File: config.mk
export PLATFORM = ihp-sg13g2
export DESIGN_NAME = idct_prod_accum
export DESIGN_NICKNAME = d
export VERILOG_FILES = /design/src/rtl/idct_prod_accum.sv
export SDC_FILE = /design/constraint.sdc
export NUM_CORES = 1
export LEC_CHECK = 0
export BUFFER_PORTS_ARGS = -buffer_cell sg13g2_buf_2
export CAP_MARGIN = 20
export CORE_MARGIN = 20
export CORE_UTILIZATION = 30
export DETAILED_ROUTE_END_ITERATION = 12
export PLACE_DENSITY = 0.58
export RECOVER_POWER = 100
export SETUP_SLACK_MARGIN = 0.15
export SLEW_MARGIN = 25
export SYNTH_ARGS = -nofsm -noshare
export SYNTH_HDL_FRONTEND = slang
export SYNTH_SLANG_ARGS = --single-unit
File: constraint.sdc
create_clock -name clk -period 7 [get_ports clk]
set_input_delay 1.4 -clock clk [delete_from_list [all_inputs] [get_ports clk]]
set_output_delay 1.4 -clock clk [all_outputs]
set_load 0.02 [all_outputs]
File: src/rtl/idct_prod_accum.sv
// IDCT product accumulator: sums N_TERMS signed products, rounds, shifts and
// saturates the result, and hands each coefficient downstream with valid/ready.
module idct_prod_accum #(
    parameter int N_TERMS   = 8,
    parameter int P_WIDTH   = 32,
    parameter int ACC_WIDTH = 35,
    parameter int SHIFT     = 8,
    parameter int OUT_WIDTH = 16,
    parameter int BLK_SIZE  = 64
) (
    input  logic                        clk,
    input  logic                        rstP,
    input  logic [P_WIDTH-1:0]          P_in,
    input  logic                        p_valid,
    output logic                        p_ready,
    output logic [OUT_WIDTH-1:0]        out_data,
    output logic                        out_valid,
    input  logic                        out_ready,
    output logic [$clog2(BLK_SIZE)-1:0] out_idx,
    output logic                        out_sat,
    output logic                        out_last
);

    // state | meaning
    // ACC   | accepting products into the accumulator
    // FLUSH | round/shift/saturate the sum into the output registers
    // HOLD  | coefficient presented, waiting for out_ready
    typedef enum logic [1:0] {
        S_ACC   = 2'd0,
        S_FLUSH = 2'd1,
        S_HOLD  = 2'd2
    } state_t;

    localparam int CNT_W = $clog2(N_TERMS);
    localparam int IDX_W = $clog2(BLK_SIZE);

    localparam logic signed [ACC_WIDTH:0] ROUND_K = (ACC_WIDTH+1)'(1) << (SHIFT-1);
    localparam logic signed [ACC_WIDTH:0] SAT_MAX = (ACC_WIDTH+1)'((2**(OUT_WIDTH-1))-1);
    localparam logic signed [ACC_WIDTH:0] SAT_MIN = ~SAT_MAX;

    state_t                      r_state;
    state_t                      w_state_nxt;
    logic signed [ACC_WIDTH-1:0] r_acc;
    logic [CNT_W-1:0]            r_term_cnt;
    logic [IDX_W-1:0]            r_idx;
    logic [OUT_WIDTH-1:0]        r_out_data;
    logic                        r_out_sat;
    logic                        r_out_last;
    logic [IDX_W-1:0]            r_out_idx;

    logic                        w_accept;
    logic                        w_last_term;
    logic signed [ACC_WIDTH-1:0] w_p_ext;
    logic signed [ACC_WIDTH:0]   w_rounded;
    logic signed [ACC_WIDTH:0]   w_shifted;
    logic                        w_sat_hi;
    logic                        w_sat_lo;
    logic [OUT_WIDTH-1:0]        w_out_data_nxt;

    assign w_accept    = p_valid && (r_state == S_ACC);
    assign w_last_term = (r_term_cnt == CNT_W'(N_TERMS-1));
    assign w_p_ext     = {{(ACC_WIDTH-P_WIDTH){P_in[P_WIDTH-1]}}, P_in};

    // One extra bit of headroom so the rounding constant can never wrap the sum.
    assign w_rounded = $signed({r_acc[ACC_WIDTH-1], r_acc}) + ROUND_K;
    assign w_shifted = w_rounded >>> SHIFT;
    assign w_sat_hi  = (w_shifted > SAT_MAX);
    assign w_sat_lo  = (w_shifted < SAT_MIN);

    always_comb begin
        w_out_data_nxt = w_shifted[OUT_WIDTH-1:0];
        if (w_sat_hi) begin
            w_out_data_nxt = SAT_MAX[OUT_WIDTH-1:0];
        end else if (w_sat_lo) begin
            w_out_data_nxt = SAT_MIN[OUT_WIDTH-1:0];
        end
    end

    always_ff @(posedge clk) begin
        if (rstP) begin
            r_state <= S_ACC;
        end else begin
            r_state <= w_state_nxt;
        end
    end

    always_comb begin
        w_state_nxt = r_state;
        case (r_state)
            S_ACC:   if (w_accept && w_last_term) w_state_nxt = S_FLUSH;
            S_FLUSH: w_state_nxt = S_HOLD;
            S_HOLD:  if (out_ready) w_state_nxt = S_ACC;
            default: w_state_nxt = S_ACC;
        endcase
    end

    // Handshake flags depend on state only, so nothing combinational leaks from the inputs.
    always_comb begin
        p_ready   = (r_state == S_ACC);
        out_valid = (r_state == S_HOLD);
    end

    always_ff @(posedge clk) begin
        if (rstP) begin
            r_acc      <= '0;
            r_term_cnt <= '0;
            r_idx      <= '0;
            r_out_data <= '0;
            r_out_sat  <= 1'b0;
            r_out_last <= 1'b0;
            r_out_idx  <= '0;
        end else begin
            case (r_state)
                S_ACC: begin
                    if (w_accept) begin
                        r_acc      <= r_acc + w_p_ext;
                        r_term_cnt <= w_last_term ? '0 : r_term_cnt + 1'b1;
                    end
                end
                S_FLUSH: begin
                    r_out_data <= w_out_data_nxt;
                    r_out_sat  <= w_sat_hi || w_sat_lo;
                    r_out_idx  <= r_idx;
                    r_out_last <= (r_idx == IDX_W'(BLK_SIZE-1));
                    r_acc      <= '0;
                end
                S_HOLD: begin
                    if (out_ready) begin
                        r_idx <= (r_idx == IDX_W'(BLK_SIZE-1)) ? '0 : r_idx + 1'b1;
                    end
                end
                default: ;
            endcase
        end
    end

    assign out_data = r_out_data;
    assign out_sat  = r_out_sat;
    assign out_last = r_out_last;
    assign out_idx  = r_out_idx;

endmodule

==> results.sh, run 1 <==
export IMPL_p_int_uw=993
export IMPL_leakagePower_nw=1270
export IMPL_globalplace_congestion=0.510
export IMPL_cts_tree="done"
export IMPL_metal4_length_um=269
export IMPL_max_slew_margin_pct=85.2
export IMPL_synth_compound_area_share_pct=20.6
export IMPL_fin_crit_ns=3.54
export IMPL_fmax_mhz=282
export IMPL_die_h_um=217
export IMPL_drv_cap=0
export IMPL_rsz0062_at_grt="false"
export IMPL_swShare_pct=21.6
export IMPL_wl_um=19300
export IMPL_htreeDepth=4
export IMPL_route_detailed_drc=0
export IMPL_io_pins=62
export IMPL_routedWlPerCell_um=22.9
export IMPL_die_x_um=217
export IMPL_skew_ns=0.00534
export IMPL_dpl_hpwl_um=15400
export IMPL_numPortBuffers=61
export IMPL_postSynthCellCount=702
export IMPL_synth_simple_area_share_pct=27.7
export IMPL_clk_latency_ns=0.30
export IMPL_dr_pass1_iters=4
export IMPL_cts_max_path_buffers=2
export IMPL_antenna_found_initial=0
export IMPL_vias=4771
export IMPL_drt_iter0_drc=224
export IMPL_wl_metal2_um=9980
export IMPL_start_util_pct=30.7
export IMPL_netlist_area_um2=9430
export IMPL_worstSetupPathType="in2reg"
export IMPL_core_um2=30700
export IMPL_cts_buffers=17
export IMPL_period_share_pct=50.6
export IMPL_yosysSeqAreaShare_pct=36.4
export IMPL_cts_resized_gates=0
export IMPL_routed_wl_metal3_um=9000
export IMPL_nets=870
export IMPL_area_delta_synth_final_pct=15.8
export IMPL_tightest_slew_ns=0.371
export IMPL_drive_gt1_share_pct=6.29
export IMPL_ys_ff_latch=70
export IMPL_p_sw_uw=274
export IMPL_synth_mux_area_share_pct=0.577
export IMPL_violations="max-fanout violations"
export IMPL_hold_ws_ns=0.291
export IMPL_ctsHoldBuffers=0
export IMPL_cts_setup_buffers=0
export IMPL_ys_warnings_count=1
export IMPL_drtAntennaViolNets=0
export IMPL_via_per_inst=5.67
export IMPL_synth_ff_type="dfrbpq_1"
export IMPL_grt_overflow_total=0
export IMPL_nWellTaps=0
export IMPL_worstHoldPathType="reg2reg"
export IMPL_vdd_drop_max_v=0.00332
export IMPL_diodes=0
export IMPL_grt_max_degree=17
export IMPL_clkSinkCount=70
export IMPL_grt_pass1_vias=4854
export IMPL_crit_path_end_kind="register"
export IMPL_powerDensity_nw_per_um2=116
export IMPL_die_area_um2=47200
export IMPL_clk_pin_slew_worst_paths_ns=0.03
export IMPL_yosysUniqueCellTypes=34
export IMPL_rows=46
export IMPL_tns_ns=0
export IMPL_grt_use_total_pct=5.57
export IMPL_grt_pass1_wl_um=30300
export IMPL_synth_xor_area_share_pct=7.54
export IMPL_drv_fanout=1
export IMPL_final_setup_viol_count=0
export IMPL_synth_avg_cell_area_um2=13.4
export IMPL_cts_root_buf="buf_8"
export IMPL_drv_slew=0
export IMPL_outcome="finished with violations"
export IMPL_pwr_share_seq_pct=47.3
export IMPL_cp_max_fo=5
export IMPL_startpoint_type="input pin"
export IMPL_synth_comb_area_leader="simple AND/OR/NAND/NOR gates"
export IMPL_cp_data_required_time_ns=7.19
export IMPL_cp_data_arrival_time_ns=3.73
export IMPL_hold_viol=0
export IMPL_clock_power_share_pct=39.2
export IMPL_combinationalPowerShare_pct=13.5
## critical path, stage by stage
cell,delay (ns)
buf_1,0.08
a22oi_1,0.10
o21ai_1,0.20
a21oi_1,0.21
o21ai_1,0.21
a221oi_1,0.24
a221oi_1,0.25
o21ai_1,0.11
a221oi_1,0.32
a21o_1,0.25
a21o_1,0.14
a22oi_1,0.06
or3_1,0.15
## layout by cell type, fill, tap and decap left out, types with 9 or more instances in the layout
master	synthesis	final
and2_1	17	17
buf_2	4	31
dfrbpq_1	70	70
nor2_1	93	93
a22oi_1	21	21
xnor2_1	27	27
nor3_1	22	22
nor2b_1	12	12
o21ai_1	84	84
buf_16	0	16
a21o_1	22	22
nand2b_1	14	15
xor2_1	22	22
a21oi_1	57	58
nand2_1	88	88
tiehi	1	70
inv_1	24	34
buf_1	34	63
a221oi_1	9	9
nand3_1	16	16
## sequential cells by signal (all words and copies together) (netlist names)
name / flops
out_data: 16
r_term_cnt: 3
r_idx: 6
r_state: 2
out_idx: 6
out_last: 1
r_acc: 35
out_sat: 1
## synth_stat cells, drive strengths merged (3+ instances only)
library cell	number	area, µm²
xnor2	27	392
nand4	8	87.1
buf	50	539
nor2	94	686
nand3b	6	76.2
mux2	3	54.4
o21ai	84	762
nor4	5	54.4
a221oi	9	131
nor2b	12	109
a21oi	59	546
a22oi	21	228
and2	17	154
xor2	22	319
or2	10	94.3
inv	24	131
nand3	16	145
dfrbpq	70	3430
nand2	89	650
and4	5	72.6
nor3	22	200
a21o	22	279
and3	7	88.9
nand2b	15	142
or3	4	50.8
## stage by stage
step	cell area [µm²]	worst slack (ns)	utilization [%]	std cells	total power [mW]
6_report	10900	3.46	35.6	842	1.27
3_3_place_gp	10200	3.26	33.2	815	0.774
5_1_grt	10900	3.17	35.6	842	1.32
4_1_cts	11000	3.55	35.8	842	1.28
3_5_place_dp	10200	3.23	33.2	815	0.776
2_1_floorplan	9930	3.66	-	771	0.749
## routing by layer
metal	GRT usage (%)	part of all wire [%]
Metal2	13.2	52
Metal3	9.49	47
Metal4	0	1.4
Metal5	0	0
## power groups by stage
stage               registers, mW  clock network [mW]  logic, mW
floorplan                   0.589                   0      0.160
global placement            0.605                   0      0.169
detailed placement          0.605                   0      0.171
CTS                         0.601               0.507      0.171
global route                0.604               0.527      0.194
finish                      0.600               0.497      0.171
## cells by family (layout without fill, tap and decap cells)
logic type / count (synthesis) / in the layout
muxes: 3 / 3
xor gates and xnor gates: 49 / 49
other: 1 / 70
and+or+nand+nor: 310 / 310
AOI/OAI and AO/OA: 195 / 195
DFF: 70 / 70
buffers and inverters: 74 / 145
## final timing paths
path / depth (start not counted) / from / endpoint / slack (ns)
hold reg to reg: 2 / out_data[15] / out_data[15] / 0.29
setup reg to reg: 13 / r_acc[7] / out_data[1] / 4.41
hold / removal: 2 / out_data[15] / out_data[15] / 0.29
setup / recovery: 13 / P_in[1] / r_acc[29] / 3.46
## cell type report
| type | count | area [µm²] |
|---|---|---|
| clock buffer | 17 | 749 |
| multi-input combinational | 557 | 5310 |
| tie | 70 | 508 |
| clock inverter | 10 | 54.4 |
| sequential | 70 | 3430 |
| timing repair buffer | 94 | 738 |
| inverter | 24 | 131 |
| fill | 2091 | 19800 |
(Power assumes the default switching activity.)
==> run 2, diff against run 1 <==
--- a/config.mk
+++ b/config.mk
@@ -5,12 +5,13 @@
 export SDC_FILE = /design/constraint.sdc
 export NUM_CORES = 1
 export LEC_CHECK = 0
+export ABC_AREA = 1
 export BUFFER_PORTS_ARGS = -buffer_cell sg13g2_buf_2
 export CAP_MARGIN = 20
 export CORE_MARGIN = 20
 export CORE_UTILIZATION = 30
 export DETAILED_ROUTE_END_ITERATION = 12
-export PLACE_DENSITY = 0.58
+export PLACE_DENSITY = 0.59
 export RECOVER_POWER = 100
 export SETUP_SLACK_MARGIN = 0.15
 export SLEW_MARGIN = 25
==> constraint.sdc (replaced) <==
create_clock -name clk -period 3.52 [get_ports clk]
set_input_delay 0.704 -clock clk [delete_from_list [all_inputs] [get_ports clk]]
set_output_delay 0.704 -clock clk [all_outputs]
set_load 0.02 [all_outputs]
==> results.sh, run 2 <==
export IMPL_pwr_share_seq_pct=48.1
export IMPL_final_util_pct=36.8
export IMPL_period_share_pct=84.7
export IMPL_grt_max_degree=17
export IMPL_nWellTaps=0
export IMPL_via_per_inst=5.27
export IMPL_final_common_cell="nand2_1"
export IMPL_layout_cells_non_filler=869
export IMPL_cp_data_required_time_ns=3.70
export IMPL_cp_max_fo=4
export IMPL_hold_ws_ns=0.286
export IMPL_yosysSeqAreaShare_pct=39.6
export IMPL_drv_slew=0
export IMPL_io_pins=62
export IMPL_dp_cells=842
export IMPL_rsz0062_at_grt="false"
export IMPL_max_slew_margin_pct=82.9
export IMPL_vdd_drop_max_v=0.00672
export IMPL_clkSinkCount=70
export IMPL_cts_buffers=17
export IMPL_place_area_um2=9720
export IMPL_yosysUniqueCellTypes=28
export IMPL_crit_path_end_kind="register"
export IMPL_grt_use_total_pct=5.40
export IMPL_slowest_stage="o21ai_1"
export IMPL_fin_total_pwr_mw=2.40
export IMPL_yosysMostFrequentCell="nand2_1"
export IMPL_combinationalPowerShare_pct=11.0
export IMPL_tns_ns=0
export IMPL_start_util_pct=30.7
export IMPL_fin_crit_ns=2.98
export IMPL_cts_setup_buffers=0
export IMPL_cts_max_path_buffers=2
export IMPL_swShare_pct=20.3
export IMPL_dr_pass1_iters=4
export IMPL_ctsHoldBuffers=0
export IMPL_area_delta_synth_final_pct=19.9
export IMPL_grt_overflow_total=0
export IMPL_nets=897
export IMPL_hold_viol=0
export IMPL_cts_root_buf="buf_8"
export IMPL_design_area_um2=10400
export IMPL_ys_warnings_count=1
export IMPL_antenna_found_initial=0
export IMPL_rows=44
export IMPL_largest_reg_flops=35
export IMPL_worstSetupPathType="in2reg"
export IMPL_startpoint_type="input pin"
export IMPL_clk_pin_slew_worst_paths_ns=0.03
export IMPL_yosys_area_top_type_share_pct=39.6
export IMPL_tightest_slew_ns=0.429
export IMPL_holdPathStages=1
export IMPL_final_cell_mix="nand2_1 (140), inv_1 (112), a21oi_1 (105)"
export IMPL_cts_tree="done"
export IMPL_ys_ff_latch=70
export IMPL_diodes=0
export IMPL_clk_latency_ns=0.30
export IMPL_outcome="finished with violations"
export IMPL_synth_avg_cell_area_um2=12.2
export IMPL_p_sw_uw=486
export IMPL_place_ws_ns=0.440
export IMPL_p_int_mw=1.91
export IMPL_numPortBuffers=61
export IMPL_skew_ns=0.00399
export IMPL_powerDensity_nw_per_um2=231
export IMPL_setup_slack_ns=0.537
export IMPL_netlist_area_um2=8660
export IMPL_globalplace_congestion=0.520
export IMPL_htreeDepth=4
export IMPL_drv_fanout=1
export IMPL_vias=4579
export IMPL_drive_gt1_share_pct=8.98
export IMPL_drt_iter0_drc=185
export IMPL_cts_resized_gates=0
export IMPL_grt_pass1_wl_um=27500
export IMPL_die_h_um=210
export IMPL_route_detailed_drc=0
export IMPL_fill_cells=1919
export IMPL_drv_cap=0
export IMPL_die_x_um=210
export IMPL_wl_um=17200
export IMPL_final_setup_viol_count=0
export IMPL_die_area_um2=44100
export IMPL_cpPeakStageDelay_ns=0.20
export IMPL_r2r_cells=31
export IMPL_clock_power_share_pct=41.0
export IMPL_routedWlPerCell_um=19.8
export IMPL_synth_top_cell_by_area="dfrbpq_1"
export IMPL_largest_register="r_acc"
export IMPL_leakagePower_nw=1140
export IMPL_yosys_top_cells_area="dfrbpq_1 (40%), a21oi_1 (11%), nand2_1 (9.9%)"
export IMPL_cp_data_arrival_time_ns=3.16
export IMPL_core_um2=28200
export IMPL_postSynthCellCount=709
export IMPL_violations="max-fanout violations"
export IMPL_fmax_mhz=335
export IMPL_grt_pass1_vias=4666
export IMPL_drtAntennaViolNets=0
export IMPL_synth_ff_type="dfrbpq_1"
export IMPL_synth_top_cells_by_count="nand2_1 (118), a21oi_1 (105), inv_1 (100)"
export IMPL_worstHoldPathType="reg2reg"
export IMPL_dpl_hpwl_um=13900
[run 2: changes by cell type after synthesis, sizes merged, moves of 25 or more]
cell   before  now
nand2      89  155
inv        24  107
a21oi      59  105
xnor2      27    1
o21ai      84   59
buf        50   20
[run 2: final cells by class]
class	instances	area, µm²	share of cell area [%]
tie cells	70	508	4.89
clock buffers	17	749	7.22
flip-flops and latches	70	3430	33.0
repair buffers	84	668	6.43
inverters	107	591	5.70
clock inverters	10	54.4	0.524
multi-input cells	511	4380	42.2
[run 2: power by group through the flow]
stage / registers [mW] / logic (mW) / clock network (mW)
finish: 1.15 / 0.263 / 0.981
global route: 1.15 / 0.301 / 1.04
CTS: 1.15 / 0.270 / 1.00
detailed placement: 1.16 / 0.268 / 0
global placement: 1.16 / 0.267 / 0
floorplan: 1.15 / 0.210 / 0
[run 2: logic make-up (layout without fill, tap and decap cells)]
family / after synthesis / in the layout / synth area share, %
AO/OA/AOI/OAI: 167 / 167 / 17.6
XOR/XNOR: 5 / 5 / 0.838
buffers and inverters: 127 / 218 / 8.76
flip-flops: 70 / 70 / 39.6
other: 1 / 70 / 0.0838
AND/OR/NAND/NOR: 339 / 339 / 33.1
[run 2: routing by layer]
metal,routed length (µm),track usage (%)
Metal2,9120,12.7
Metal3,7800,9.24
Metal4,260,0
Metal5,0,0
[run 2: critical path, delay by kind of cell]
kind	cells	cell delay (ns)
compound gates	1	0.20
buf+inv	1	0.06
simple gates	31	2.19
[run 2: final timing paths]
check	startpoint	to	slack [ns]
hold / removal	r_idx[5]	r_idx[5]	0.29
hold reg to reg	r_idx[5]	r_idx[5]	0.29
setup / recovery	P_in[0]	r_acc[34]	0.54
setup reg to reg	r_acc[8]	out_data[2]	0.70
==> run 3, diff against run 2 <==
==> constraint.sdc (replaced) <==
create_clock -name clk -period 2.8 [get_ports clk]
set_input_delay 0.56 -clock clk [delete_from_list [all_inputs] [get_ports clk]]
set_output_delay 0.56 -clock clk [all_outputs]
set_load 0.02 [all_outputs]
==> results.sh, run 3 (synthesis results as in run 2) <==
export IMPL_outcome="finished with violations"
export IMPL_violations="max-fanout violations"
export IMPL_layout_cells_non_filler=920
export IMPL_diodes=0
export IMPL_cp_data_arrival_time_ns=2.79
export IMPL_numPortBuffers=61
export IMPL_die_h_um=210
export IMPL_largest_reg_flops=35
export IMPL_routed_top_layer="Metal4"
export IMPL_antenna_found_initial=0
export IMPL_grt_pass1_wl_um=27300
export IMPL_fin_total_pwr_mw=3.03
export IMPL_tightest_slew_ns=0.549
export IMPL_hold_viol=0
export IMPL_hold_ws_ns=0.293
export IMPL_drv_slew=0
export IMPL_clkSinkCount=70
export IMPL_grt_overflow_total=0
export IMPL_wl_um=18000
export IMPL_start_util_pct=30.7
export IMPL_drv_cap=0
export IMPL_drv_fanout=1
export IMPL_cp_max_fo=5
export IMPL_period_share_pct=93.6
export IMPL_cts_max_path_buffers=2
export IMPL_largest_register="r_acc"
export IMPL_die_area_um2=44100
export IMPL_crit_path_frequent_cell="buf_1"
export IMPL_grt_use_total_pct=5.41
export IMPL_design_area_um2=10800
export IMPL_startpoint_type="register"
export IMPL_clk_pin_slew_worst_paths_ns=0.03
export IMPL_route_detailed_drc=0
export IMPL_htreeDepth=4
export IMPL_cts_root_buf="buf_8"
export IMPL_drive_gt1_share_pct=11.3
export IMPL_grt_pass1_vias=4627
export IMPL_skew_ns=0.00631
export IMPL_cts_tree="done"
export IMPL_leakagePower_nw=1120
export IMPL_grt_max_degree=17
export IMPL_dp_cells=853
export IMPL_routed_wl_metal3_um=8260
export IMPL_fin_crit_ns=2.62
export IMPL_io_pins=62
export IMPL_worstHoldPathType="reg2reg"
export IMPL_rsz0062_at_grt="true"
export IMPL_final_setup_viol_count=0
export IMPL_die_x_um=210
export IMPL_crit_path_end_kind="register"
export IMPL_globalplace_congestion=0.522
export IMPL_slowest_stage="dfrbpq_2"
export IMPL_dr_pass1_iters=4
export IMPL_max_slew_margin_pct=78.1
export IMPL_worstSetupPathType="reg2reg"
export IMPL_via_per_inst=5.18
export IMPL_vdd_drop_max_v=0.0141
export IMPL_nets=948
export IMPL_fmax_mhz=382
export IMPL_powerDensity_nw_per_um2=280
export IMPL_final_common_cell="nand2_1"
export IMPL_clk_latency_ns=0.30
export IMPL_drtAntennaViolNets=0
export IMPL_vias=4762
export IMPL_core_um2=28200
export IMPL_metal4_length_um=268
export IMPL_rows=44
export IMPL_final_cell_mix="nand2_1 (131), inv_1 (109), a21oi_1 (105)"
export IMPL_tns_ns=0
export IMPL_cp_data_required_time_ns=2.97
export IMPL_drt_iter0_drc=166
export IMPL_dpl_hpwl_um=14000
export IMPL_area_delta_synth_final_pct=25.2
export IMPL_cts_buffers=17
export IMPL_routedWlPerCell_um=19.6
export IMPL_wl_metal2_um=9500
export IMPL_nWellTaps=0
export IMPL_place_area_um2=9800
export IMPL_cpPeakStageDelay_ns=0.20
==> run 3: worst max-delay path: cells and delay by family, from the launching register on <==
kind	cells	cell delay, ns
AO/OA/AOI/OAI	1	0.06
flip-flops	1	0.20
buffers and inverters	28	1.82
AND/OR/NAND/NOR	6	0.42
==> run 3: worst paths after layout <==
check / startpoint / end / slack, ns / cells after the start
worst max-delay path: r_acc[7] / out_data[4] / 0.18 / 35
worst min-delay path: out_idx[2] / out_idx[2] / 0.29 / 2
worst max register to register: r_acc[7] / out_data[4] / 0.18 / 35
worst min register to register: out_idx[2] / out_idx[2] / 0.29 / 2
==> run 3: where the power goes <==
group	switching [mW]	internal [mW]
Clock	0.370	0.865
Sequential	0.0305	1.42
Combinational	0.220	0.131
Total	0.620	2.41
==> run 3: per-stage QoR <==
stage | worst slack [ns] | util, %
2_1_floorplan | 0.229 | -
3_3_place_gp | 0.0757 | 34.8
3_5_place_dp | 0.0464 | 34.8
4_1_cts | 0.160 | 37.7
5_1_grt | -0.0188 | 38.5
6_report | 0.179 | 38.5
==> run 3: per-layer routing <==
metal	vias up	global-route usage (%)
Metal5	-	0
Metal4	0	0
Metal3	47	9.25
Metal2	2032	12.7
Metal1	2683	-
==> run 3: final cells by class <==
type                       count  area (µm²)
clock buffer                  17         749
timing repair buffer         135        1060
sequential                    70        3430
inverter                     107         597
tie                           70         508
multi-input combinational    511        4440
fill                        1887       17300
clock inverter                10        54.4
==> run 3: repair_timing <==
item                       in CTS  in global routing
setup endpoints to repair       1                 17
pin swaps                       0                  7
resized for setup               1                 12
setup buffers                   0                 40
hold buffers                    0                  0
